[src/rtl/core_pkg.sv]
// Shared definitions for the 8-bit core: bus widths and the owner encoding
// used to steer synchronous read data back to the requester that was granted.
package core_pkg;

    localparam int CORE_AW = 8;
    localparam int CORE_DW = 8;

    typedef enum logic [1:0] {
        OWN_NONE = 2'd0,
        OWN_IF   = 2'd1,
        OWN_D    = 2'd2
    } owner_t;

endpackage

[src/rtl/sat_counter.sv]
// Saturating up-counter with synchronous clear and asynchronous active-high
// reset. MAX_VAL sets the ceiling so the same block serves both the fetch
// starvation streak and the fetch-stall statistic.
module sat_counter #(
    parameter int              WIDTH   = 8,
    parameter logic [WIDTH-1:0] MAX_VAL = '1
) (
    input  logic             clk,
    input  logic             rst,
    input  logic             inc,
    input  logic             clear,
    output logic [WIDTH-1:0] count
);

    logic [WIDTH-1:0] r_count;

    // Clear wins over increment; once at the ceiling the value holds.
    always_ff @(posedge clk or posedge rst) begin
        if (rst) begin
            r_count <= '0;
        end else if (clear) begin
            r_count <= '0;
        end else if (inc && (r_count != MAX_VAL)) begin
            r_count <= r_count + 1'b1;
        end
    end

    assign count = r_count;

endmodule

[src/rtl/imem_dmem_arbiter.sv]
// Arbiter for the single-port memory shared by instruction fetch and the
// load/store unit. Data accesses normally win; after MAX_STREAK consecutive
// data wins against a waiting fetch the fetch is forced through. Read data
// returns one cycle after the grant and is steered by the owner register.
module imem_dmem_arbiter
    import core_pkg::*;
#(
    parameter int AW         = CORE_AW,
    parameter int DW         = CORE_DW,
    parameter int MAX_STREAK = 3,
    parameter int CW         = 8
) (
    input  logic          clk,
    input  logic          rst,

    input  logic          if_req,
    input  logic [AW-1:0] if_addr,
    input  logic          if_flush,
    output logic          if_gnt,
    output logic          if_rvalid,
    output logic [DW-1:0] if_rdata,

    input  logic          d_req,
    input  logic          d_we,
    input  logic [AW-1:0] d_addr,
    input  logic [DW-1:0] d_wdata,
    output logic          d_gnt,
    output logic          d_rvalid,
    output logic [DW-1:0] d_rdata,

    output logic [AW-1:0] mem_addr,
    output logic [DW-1:0] mem_wdata,
    output logic          mem_en,
    output logic          mem_wr,
    input  logic [DW-1:0] mem_rdata,

    output logic [CW-1:0] stall_cnt
);

    localparam int            SW         = (MAX_STREAK < 1) ? 1 : $clog2(MAX_STREAK + 1);
    localparam logic [SW-1:0] STREAK_MAX = SW'(MAX_STREAK);

    logic          w_fetchOk;
    logic          w_forceIf;
    logic          w_dGnt;
    logic          w_ifGnt;
    logic [SW-1:0] w_streak;
    owner_t        r_owner;

    // A fetch is only eligible when it is not being flushed; it is forced
    // through once data has won MAX_STREAK times in a row against it.
    assign w_fetchOk = if_req & ~if_flush;
    assign w_forceIf = w_fetchOk & (w_streak == STREAK_MAX);
    assign w_dGnt    = d_req & ~w_forceIf;
    assign w_ifGnt   = w_fetchOk & ~w_dGnt;

    assign d_gnt  = w_dGnt;
    assign if_gnt = w_ifGnt;

    // Steer the granted requester onto the memory port; idle port drives zeros.
    always_comb begin
        mem_addr  = '0;
        mem_wdata = '0;
        mem_en    = 1'b0;
        mem_wr    = 1'b0;
        if (w_dGnt) begin
            mem_addr  = d_addr;
            mem_wdata = d_wdata;
            mem_wr    = d_we;
            mem_en    = 1'b1;
        end else if (w_ifGnt) begin
            mem_addr  = if_addr;
            mem_en    = 1'b1;
        end
    end

    // Remember who issued a read this cycle so next cycle's data goes back to them.
    always_ff @(posedge clk or posedge rst) begin
        if (rst) begin
            r_owner <= OWN_NONE;
        end else if (w_ifGnt) begin
            r_owner <= OWN_IF;
        end else if (w_dGnt && !d_we) begin
            r_owner <= OWN_D;
        end else begin
            r_owner <= OWN_NONE;
        end
    end

    // A flush arriving while the fetch data returns kills that response only.
    assign if_rvalid = (r_owner == OWN_IF) & ~if_flush;
    assign d_rvalid  = (r_owner == OWN_D);
    assign if_rdata  = mem_rdata;
    assign d_rdata   = mem_rdata;

    sat_counter #(
        .WIDTH   (SW),
        .MAX_VAL (STREAK_MAX)
    ) u_streak (
        .clk   (clk),
        .rst   (rst),
        .inc   (w_dGnt & w_fetchOk),
        .clear (w_ifGnt | ~w_fetchOk),
        .count (w_streak)
    );

    sat_counter #(
        .WIDTH   (CW),
        .MAX_VAL ({CW{1'b1}})
    ) u_stall (
        .clk   (clk),
        .rst   (rst),
        .inc   (if_req & ~w_ifGnt),
        .clear (1'b0),
        .count (stall_cnt)
    );

endmodule

[config.mk]
export PLATFORM = asap7
export DESIGN_NAME = imem_dmem_arbiter
export DESIGN_NICKNAME = d
export VERILOG_FILES = /design/src/rtl/core_pkg.sv /design/src/rtl/sat_counter.sv /design/src/rtl/imem_dmem_arbiter.sv
export SDC_FILE = /design/constraint.sdc
export NUM_CORES = 1
export LEC_CHECK = 0
export BUFFER_PORTS_ARGS = -buffer_cell BUFx2_ASAP7_75t_R
export CAP_MARGIN = 20
export CORE_MARGIN = 1
export CORE_UTILIZATION = 41
export CORNER = TC
export DETAILED_ROUTE_END_ITERATION = 8
export PLACE_DENSITY_LB_ADDON = 0.2
export SLEW_MARGIN = 0
export SYNTH_ARGS = -nofsm -noshare
export SYNTH_HDL_FRONTEND = slang
export SYNTH_HIERARCHICAL = 1
export SYNTH_MINIMUM_KEEP_SIZE = 0
export SYNTH_SLANG_ARGS = --single-unit
export TNS_END_PERCENT = 5
[constraint.sdc]
# times in ps, capacitances in fF
create_clock -name clk -period 390 [get_ports clk]
set_clock_uncertainty 10 [all_clocks]
set_input_delay 58.5 -clock clk [delete_from_list [all_inputs] [get_ports clk]]
set_output_delay 58.5 -clock clk [all_outputs]
set_load 0.5 [all_outputs]
# Yosys cells after proc, flatten, opt, wreduce, memory -nomap -nowiden
# Cells that the tools add are included.
# totals
regBits	12
out_inout_bits	46
wordCells	38
# classes
add_sub_neg	2
eq_ne	5
muxes	10
bitwise_logic	13
n_reduce_logical	5
# op_table
operator	count
$mux W8	3
$add A8 B1 Y8 const B	1
$mux W2	4
$ne A8 B8 Y1 const B	1
$and A1 B1 Y1	7
$not A1 Y1	5
$eq A2 B2 Y1 const B	2
$logic_and A1 B1 Y1	3
$mux W1	3
$add A2 B1 Y2 const B	1
$eq A2 B1 Y1 const B	1
$ne A2 B2 Y1 const B	1
$reduce_bool A2 Y1	1
$logic_not A1 Y1	1
$or A1 B1 Y1	1

# Depth between registers and ports, before layout
# Gate-level depths: netlist of run 1.
# depth
ltp_word	10
ltp_mapped	8

# By module
# Netlist of run 1, hierarchy kept.
# by_module_without_submodules
module	instances	cells_each	area_per_inst_um2
sat_counter at u_stall	1	46	6.153
imem_dmem_arbiter	1	57	5.715
sat_counter at u_streak	1	12	1.443

# Worst setup path after synthesis of run 1
# Ideal clock, no wire load.
# synth_path
kind	reg-to-reg
startpoint	reg u_streak.r_count[0], in the netlist u_streak/count[0]
endpoint	reg u_stall.r_count[6], in the netlist u_stall/count[6]
setup_ps	8.6
arrival_time_ps	269.0
t_required_ps	371.4
path_slack_ps	102.4
path_stages_with_launch	9
path_buffers	0
period_less_slack_ps	287.6
path_cell_list	DFFASRHQNx1 -> INVx1 -> NAND2x2 -> NAND2x1 -> AOI21x1 -> INVx1 -> OR2x2 -> OR5x1 -> OA211x2
# synth_via
elab_chain_len	9
# synth_lines
element	line_no	text
from (decl)	sat_counter.sv:15	logic [WIDTH-1:0] r_count;
from (signal assigned)	sat_counter.sv:24	r_count <= r_count + 1'b1;
$eq A2 B2 Y1	imem_dmem_arbiter.sv:53	assign w_forceIf = w_fetchOk & (w_streak == STREAK_MAX);
$and A1 B1 Y1	imem_dmem_arbiter.sv:53	
$not A1 Y1	imem_dmem_arbiter.sv:54	assign w_dGnt = d_req & ~w_forceIf;
$and A1 B1 Y1	imem_dmem_arbiter.sv:54	
$not A1 Y1	imem_dmem_arbiter.sv:55	assign w_ifGnt = w_fetchOk & ~w_dGnt;
$and A1 B1 Y1	imem_dmem_arbiter.sv:55	
$not A1 Y1	imem_dmem_arbiter.sv:113	.inc (if_req & ~w_ifGnt),
$and A1 B1 Y1	imem_dmem_arbiter.sv:113	
$logic_and A1 B1 Y1	sat_counter.sv:23	end else if (inc && (r_count != MAX_VAL)) begin
to (signal assigned)	sat_counter.sv:24	
to (decl)	sat_counter.sv:15	
# Every way passes these cells.
# A chain may end at the register's enable or synchronous reset.

# Final worst setup path of run 1
# layout_path
startpoint	reg u_streak.r_count[0], in the netlist u_streak/count[0]
endpoint	out mem_addr[4]
# layout_via
elab_chain_len	8
# layout_lines
element	line_no	text
$eq A2 B2 Y1 *	imem_dmem_arbiter.sv:53	
$and A1 B1 Y1 *	imem_dmem_arbiter.sv:53	
$not A1 Y1 *	imem_dmem_arbiter.sv:54	
$and A1 B1 Y1 *	imem_dmem_arbiter.sv:54	
$not A1 Y1	imem_dmem_arbiter.sv:55	
$and A1 B1 Y1	imem_dmem_arbiter.sv:55	
$mux W8	imem_dmem_arbiter.sv:71	end else if (w_ifGnt) begin
$mux W8 *	imem_dmem_arbiter.sv:66	if (w_dGnt) begin
to (decl)	imem_dmem_arbiter.sv:31	output logic [AW-1:0] mem_addr,
# Mark *: on every way between the ends. The rest lies on a longest branch, timed or not.

==> results by group, run 1 <==
Cells and area
  • Share of cells above drive strength 1: 56.9%
  • ANT cells: 0
  • Layout fillers: 196
  • Finished Layout Cells: 207
  • Design Area, Final: 17.8 um2
  • Final nets: 207
  • Area Overhead vs Synth: 33.9%

Global route
  • Vias in the first global route: 1,206
  • Overflow after GRT: 0
  • Largest net degree at the start of global routing: 22
  • Global Route Usage Sum: 6.50%
  • First-pass GRT wire length: 494 um

Route
  • TritonRoute pass-1 iters: 3
  • WL final: 311 um
  • Via count: 1,258
  • M4 wire len: 27 um
  • Via/cell ratio: 6.08
  • DRC Markers: 0
  • Number of DRC markers in iteration 0: 17
  • Wire per inst: 1.50 um
  • Antenna-violating nets left: 0
  • M2 Wirelength: 83 um
  • M3 WL: 149 um

Pwr
  • Worst VDD drop: 0.00177 V
  • Static leakage: 0.0131 uW
  • Clock power share: 28.9%
  • PD cells: 3490 mW/mm2
  • Total power: 62.3 uW
  • Sw Ratio: 32.5%
  • Comb power frac: 34.8%
  • Internal power: 42.0 uW
  • Register share of total power: 36.4%
  • NetSw: 20.2 uW

Critical path
  • CP Launch Point: u_streak/count[0]
  • Worst setup SP type: flip-flop
  • CP Capture Type: primary output
  • Worst Path Arrival: 262 ps
  • CP max FO: 21
  • R2R Path End: u_stall/count[6]
  • R2r setup slk: 84 ps
  • R2R cell count: 8
  • FF-to-FF Start: u_streak/count[0]
  • Critical path class: flip-flop to primary output
  • Required time of the critical path: 322 ps
  • CP endpoint: mem_addr[4]

Synth
  • Synth cell types: 26
  • Primary FF master, synth: DFFASRHQNx1
  • XOR/XNOR share of the synthesized area: 0%
  • Mapped Cells: 115
  • Post-synthesis simple-gate area fraction: 24.4%
  • Sequential area share after synthesis: 34.2%
  • Adder-Cell Fraction of Synth Area: 0%
  • Post-synth ARST share: 100%
  • Seq cells post-synth: 12
  • Syn Std Cell Area: 13.3 um2
  • Synth Warn #: 34
  • Post-synthesis compound-gate area fraction: 20.7%
  • Syn_area_per_cell: 0.116 um2
  • Largest family of logic cells by synthesized area: simple AND/OR/NAND/NOR gates

Placement
  • Placed cell area: 17.6 um2
  • DP Wirelength: 275 um
  • Placed insts: 204
  • Final GP Congestion: 0.543
  • IO Port Bufs: 59

Timing
  • Final setup TNS: 0 ps
  • WHS: 8.87 ps
  • Slew @ Worst Pin: 72.7 ps
  • Max Slew Vio Count: 0
  • FMAX: 3.03 GHz
  • Final cycle utilization of the critical path: 84.7%
  • Final min period: 331 ps
  • RSZ-0062 raised after global routing: no
  • Worst slew margin: 77.3%
  • Final hold vios: 0
  • Final setup fails: 0

Clock network
  • CTS tree: done
  • Clock sink total: 12
  • Clock transition at path regs: 19 ps
  • Hold-fix buffers, CTS: 0
  • Skew-Pair Late Insertion Delay: 39 ps
  • TritonCTS buffer count: 3
  • CTS max path bufs: 2
  • H-tree Lvls: 1
  • CTS Root Cell: BUFx2
  • Setup Buffers After CTS: 0
  • Post_cts resized: 0

Floorplan
  • Initial Utilization: 43.5%
  • Die area: 59.2 um2
  • Die width: 7.70 um
  • Row cnt: 20
  • Die Ht: 7.70 um
  • Num ports: 84
  • Core Area: 30.6 um2

Status
  • Status: complete, no violations

Job
  • Max cap viols: 0

Hold path
  • Worst hold path class: input pin to asynchronous set/reset pin
## synth_stat cells (all sizes together), types with 3 or more instances
cell type / n / area share [%]
AO32: 8 / 7.8
AND2: 13 / 8.5
OR3: 3 / 2.0
TIEHI: 3 / 0.99
OR4: 5 / 3.8
OA21: 3 / 2.3
AO21: 3 / 2.0
INV: 21 / 7.3
AND3: 5 / 3.3
NAND2: 4 / 3.1
DFFASRHQN: 12 / 34
BUF: 20 / 12
OA211: 4 / 3.5
## layer usage
metal	vias to the layer above	GRT usage, %	part of all wire (%)
M1	458	-	-
M2	622	10.9	27
M3	97	12.3	48
M4	81	3.11	8.7
M5	0	5.92	16
M6	0	0	0
M7	-	0	0
## cell type report
class                           count  area (um2)  share of cell area [%]
Clock buffer                        3       0.219                    1.23
Inverter                           21       0.977                    5.48
Multi-Input combinational cell     58        6.01                    33.7
Sequential cell                    12        4.55                    25.5
Tap cell                           40        1.17                    6.54
Tie cell                           14       0.612                    3.43
Timing Repair Buffer               59        4.30                    24.1
## cells in the final DEF, fill, tap and decap left out, drive strengths merged, types with 3 or more instances in the layout
cell       count
BUF           62
AND2          13
AND3           5
INV           21
NAND2          4
OR3            3
TIEHI         12
OA211          4
OR4            5
AO32           8
AO21           3
DFFASRHQN     12
OA21           3
## flip-flops by register name, summed over array words and instances (netlist names)
register,cells
u_stall/count,8
r_owner,2
u_streak/count,2
## power by group through the flow
stage          clock (uW)  combinational [uW]  sequential (uW)
2_1_floorplan           0                14.3             23.2
3_3_place_gp            0                21.5             23.2
4_1_cts              18.6                21.8             22.6
5_1_grt              19.5                22.9             22.6
3_5_place_dp            0                21.7             23.3
6_report             18.0                21.7             22.7
## through the flow
stage                     worst slack (ps)  util, %
after floorplan                        102        -
after global placement                91.6     57.5
after detailed placement              86.6     57.5
after CTS                             60.2     58.2
after global routing                  50.3     58.2
final                                 59.5     58.2
## worst min-delay path by stage
stage                     cells past startpoint           endpoint
after detailed placement                      1   u_stall/count[7]
final                                         2         r_owner[1]
after global placement                        1   u_stall/count[7]
after CTS                                     2         r_owner[1]
after floorplan                               1         r_owner[0]
after global routing                          2  u_streak/count[1]
## kinds of logic (layout without fill, tap and decap cells)
family	count (synthesis)	in the layout
flip-flops	12	12
buffers and inverters	41	83
AO/OA/AOI/OAI	23	23
AND/OR/NAND/NOR	35	35
other	4	14
## worst max-delay path, cell delays in order, from the launching register on
cell	delay, ps
DFFASRHQNx1	65
INVx1	21
NAND2x2	19
OA31x2	53
AO32x2	43
BUFx2	18
No activity file was read; power rests on OpenSTA's default activity.
==> run 2, diff against run 1 <==
--- a/config.mk
+++ b/config.mk
@@ -5,6 +5,7 @@
 export SDC_FILE = /design/constraint.sdc
 export NUM_CORES = 1
 export LEC_CHECK = 0
+export ABC_AREA = 1
 export BUFFER_PORTS_ARGS = -buffer_cell BUFx2_ASAP7_75t_R
 export CAP_MARGIN = 20
 export CORE_MARGIN = 1
==> constraint.sdc (replaced) <==
# times in ps, capacitances in fF
create_clock -name clk -period 289 [get_ports clk]
set_clock_uncertainty 10 [all_clocks]
set_input_delay 43.35 -clock clk [delete_from_list [all_inputs] [get_ports clk]]
set_output_delay 43.35 -clock clk [all_outputs]
set_load 0.5 [all_outputs]
==> run 2 against run 1 <==
  * Core utilization decreased by 0.16 points
  * Setup slack got worse by 63 ps
  * Combinational power increased by 79%
  * First-iteration DRC count decreased by 59%
  * Largest cell class unchanged
  * Non-clock buffer count increased by 9
  * Sequential power increased by 37%
  * Via count increased by 7.6%
  * Die area increased by 23%
  * Critical path type unchanged
  * Final cell count increased by 27%
  * The flow now finishes with violations (setup timing)
  * Register-to-register slack got worse by 62 ps
  * Power increased by 55%
==> results by group, run 2 <==
Status
  • Status: finished with violations
  • Failing checks: setup timing

Cells and area
  • Commonest non-fill, non-tap cell in the layout: BUFx2
  • Most frequent cells in the layout: BUFx2, NAND2x1, INVx1
  • ANT cells: 0
  • Layout fillers: 246
  • Largest register FFs: 8
  • Seq. cell area: 4.55 um2
  • Final nets: 256
  • Share of cells above drive strength 1: 44.4%
  • Multi-input gate area: 10.0 um2
  • Area Overhead vs Synth: 33.2%

Route
  • Wire per inst: 1.42 um
  • Number of DRC markers in iteration 0: 7
  • WL final: 371 um
  • Via count: 1,353
  • Antenna-violating nets left: 0
  • Via/cell ratio: 5.16
  • DRC Markers: 0
  • TritonRoute pass-1 iters: 2

Clock network
  • H-tree Lvls: 1
  • CTS max path bufs: 2
  • Clock transition at path regs: 22 ps
  • TritonCTS buffer count: 3
  • Skew-Pair Late Insertion Delay: 41 ps
  • Clock sink total: 12
  • CTS tree: done
  • CTS Root Cell: BUFx2

Pwr
  • Worst VDD drop: 0.00135 V
  • PD cells: 4120 mW/mm2
  • Static leakage: 0.0184 uW

Timing
  • Final worst slack: -3.62 ps
  • Worst slew margin: 75.5%
  • Final hold vios: 0
  • Final min period: 293 ps
  • Final setup fails: 10
  • Final setup TNS: -23.3 ps
  • WHS: 8.36 ps
  • Max Slew Vio Count: 0
  • FMAX: 3.42 GHz
  • Final cycle utilization of the critical path: 101%
  • Slew @ Worst Pin: 78.3 ps
  • RSZ-0062 raised after global routing: yes

Critical path
  • CP max FO: 5
  • R2R cell count: 10
  • Worst Path Arrival: 239 ps
  • FF-to-FF Start: u_streak/count[0]
  • CP Capture Type: primary output
  • Worst setup SP type: flip-flop
  • Required time of the critical path: 236 ps
  • Critical path class: flip-flop to primary output
  • R2r setup slk: 23 ps
  • CP Launch Point: u_streak/count[0]
  • R2R Path End: u_stall/count[5]
  • CP endpoint: mem_addr[1]

Synth
  • Top cell type by total area after synthesis: DFFASRHQNx1
  • Syn_area_per_cell: 0.115 um2
  • Top cells by count, synth: NAND2x1, INVx1, BUFx2, DFFASRHQNx1, NOR2x1
  • Post-synth top area share: 25.9%
  • Post-synth ARST share: 100%
  • Top-count cell post-synth: NAND2x1
  • Syn Std Cell Area: 17.5 um2
  • Largest cells by area after synthesis: DFFASRHQNx1, NAND2x1, AND2x4
  • Mapped Cells: 153
  • Synth cell types: 23
  • Seq cells post-synth: 12
  • Primary FF master, synth: DFFASRHQNx1
  • Synth Warn #: 34
  • Sequential area share after synthesis: 25.9%

Job
  • Max cap viols: 0

Floorplan
  • Die Ht: 8.54 um
  • Die area: 72.9 um2
  • Row cnt: 23
  • Core Area: 40.2 um2
  • Initial Utilization: 43.6%
  • Num ports: 84
  • Die width: 8.54 um

Global route
  • Largest net degree at the start of global routing: 11
  • Vias in the first global route: 1,437
  • Global Route Usage Sum: 6.54%
  • First-pass GRT wire length: 591 um
  • Overflow after GRT: 0

Placement
  • DP Wirelength: 320 um
  • Final GP Congestion: 0.492
  • IO Port Bufs: 59

Hold path
  • Worst hold path class: input pin to asynchronous set/reset pin
[run 2: cell types whose count changed after synthesis, sizes merged, moves of 2 or more]
cell	previous run	this run
BUF	20	18
OA21	3	0
NAND3	0	3
NAND2	4	37
OR3	3	0
OR4	5	0
INV	21	27
AO21	3	0
OA211	4	0
NOR3	0	2
AO32	8	0
AOI21	2	5
NOR2	2	15
OAI21	2	11
[run 2: through the flow]
stage	total power, uW	instances	worst slack, ps	cell area [um2]	utilization, %
floorplan	56.8	163	2.74	18.0	-
global placement	68.7	252	24.7	22.3	55.5
detailed placement	69.3	252	19.9	22.3	55.5
CTS	97.2	262	-4.00	23.4	58.0
global route	101	262	-10.9	23.4	58.1
finish	96.4	262	-3.62	23.4	58.1
[run 2: how the worst min path moves through the flow]
stage	from	endpoint	slack, ps	depth (start not counted)
floorplan	rst	r_owner[0]	17	1
global placement	rst	u_streak/count[0]	40	2
detailed placement	rst	u_streak/count[0]	40	2
CTS	rst	u_streak/count[0]	9	3
global route	rst	u_streak/count[0]	8	3
finish	rst	u_streak/count[0]	8	3
[run 2: power breakdown]
part,switching [uW],total [uW],internal [uW]
clock,15.6,26.4,10.7
sequential,1.47,31.2,29.8
combinational,19.1,38.8,19.7
[run 2: repair_timing]
item / 4_1_cts / 5_1_grt
pin swaps: 10 / 1
endpoints found under the hold margin: 4 / 0
cloned: 2 / 0
resized for setup: 10 / 1
setup buffers: 4 / 0
hold buffers: 1 / 0
setup endpoints to repair: 17 / 17
[run 2: logic make-up (layout without fill, tap and decap cells)]
kind of cell    after synthesis  count (layout)  synth area share, %
simple gates                 74              74                 44.1
buf+inv                      45              98                 16.1
compound gates               17              17                 12.0
flops                        12              12                 25.9
other cells                   4              14                0.998
xor+xnor                      1               1                0.914
[run 2: area by class of cell]
class,count,area share (%)
well taps,46,5.74
inverters,27,5.61
repair buffers,68,22.6
multi-input cells,92,43.0
clock buffers,3,0.936
flip-flops and latches,12,19.5
tie cells,14,2.62
[run 2: critical path: stages, from the launching register on]
cell and delay, ps:
DFFASRHQNx1 71, INVx3 16, AND2x4 21, AOI21x1 16, BUFx3 30, NAND2x1 16, NAND2x1 10, BUFx3 18
[run 2: metal layers]
layer / GRT usage, % / wire, um / vias to the layer above
M7: 0 / 0 / -
M6: 0 / 0 / 0
M5: 3.60 / 53 / 0
M4: 2.90 / 27 / 78
M3: 14.1 / 185 / 77
M2: 11.3 / 105 / 647
M1: - / - / 551
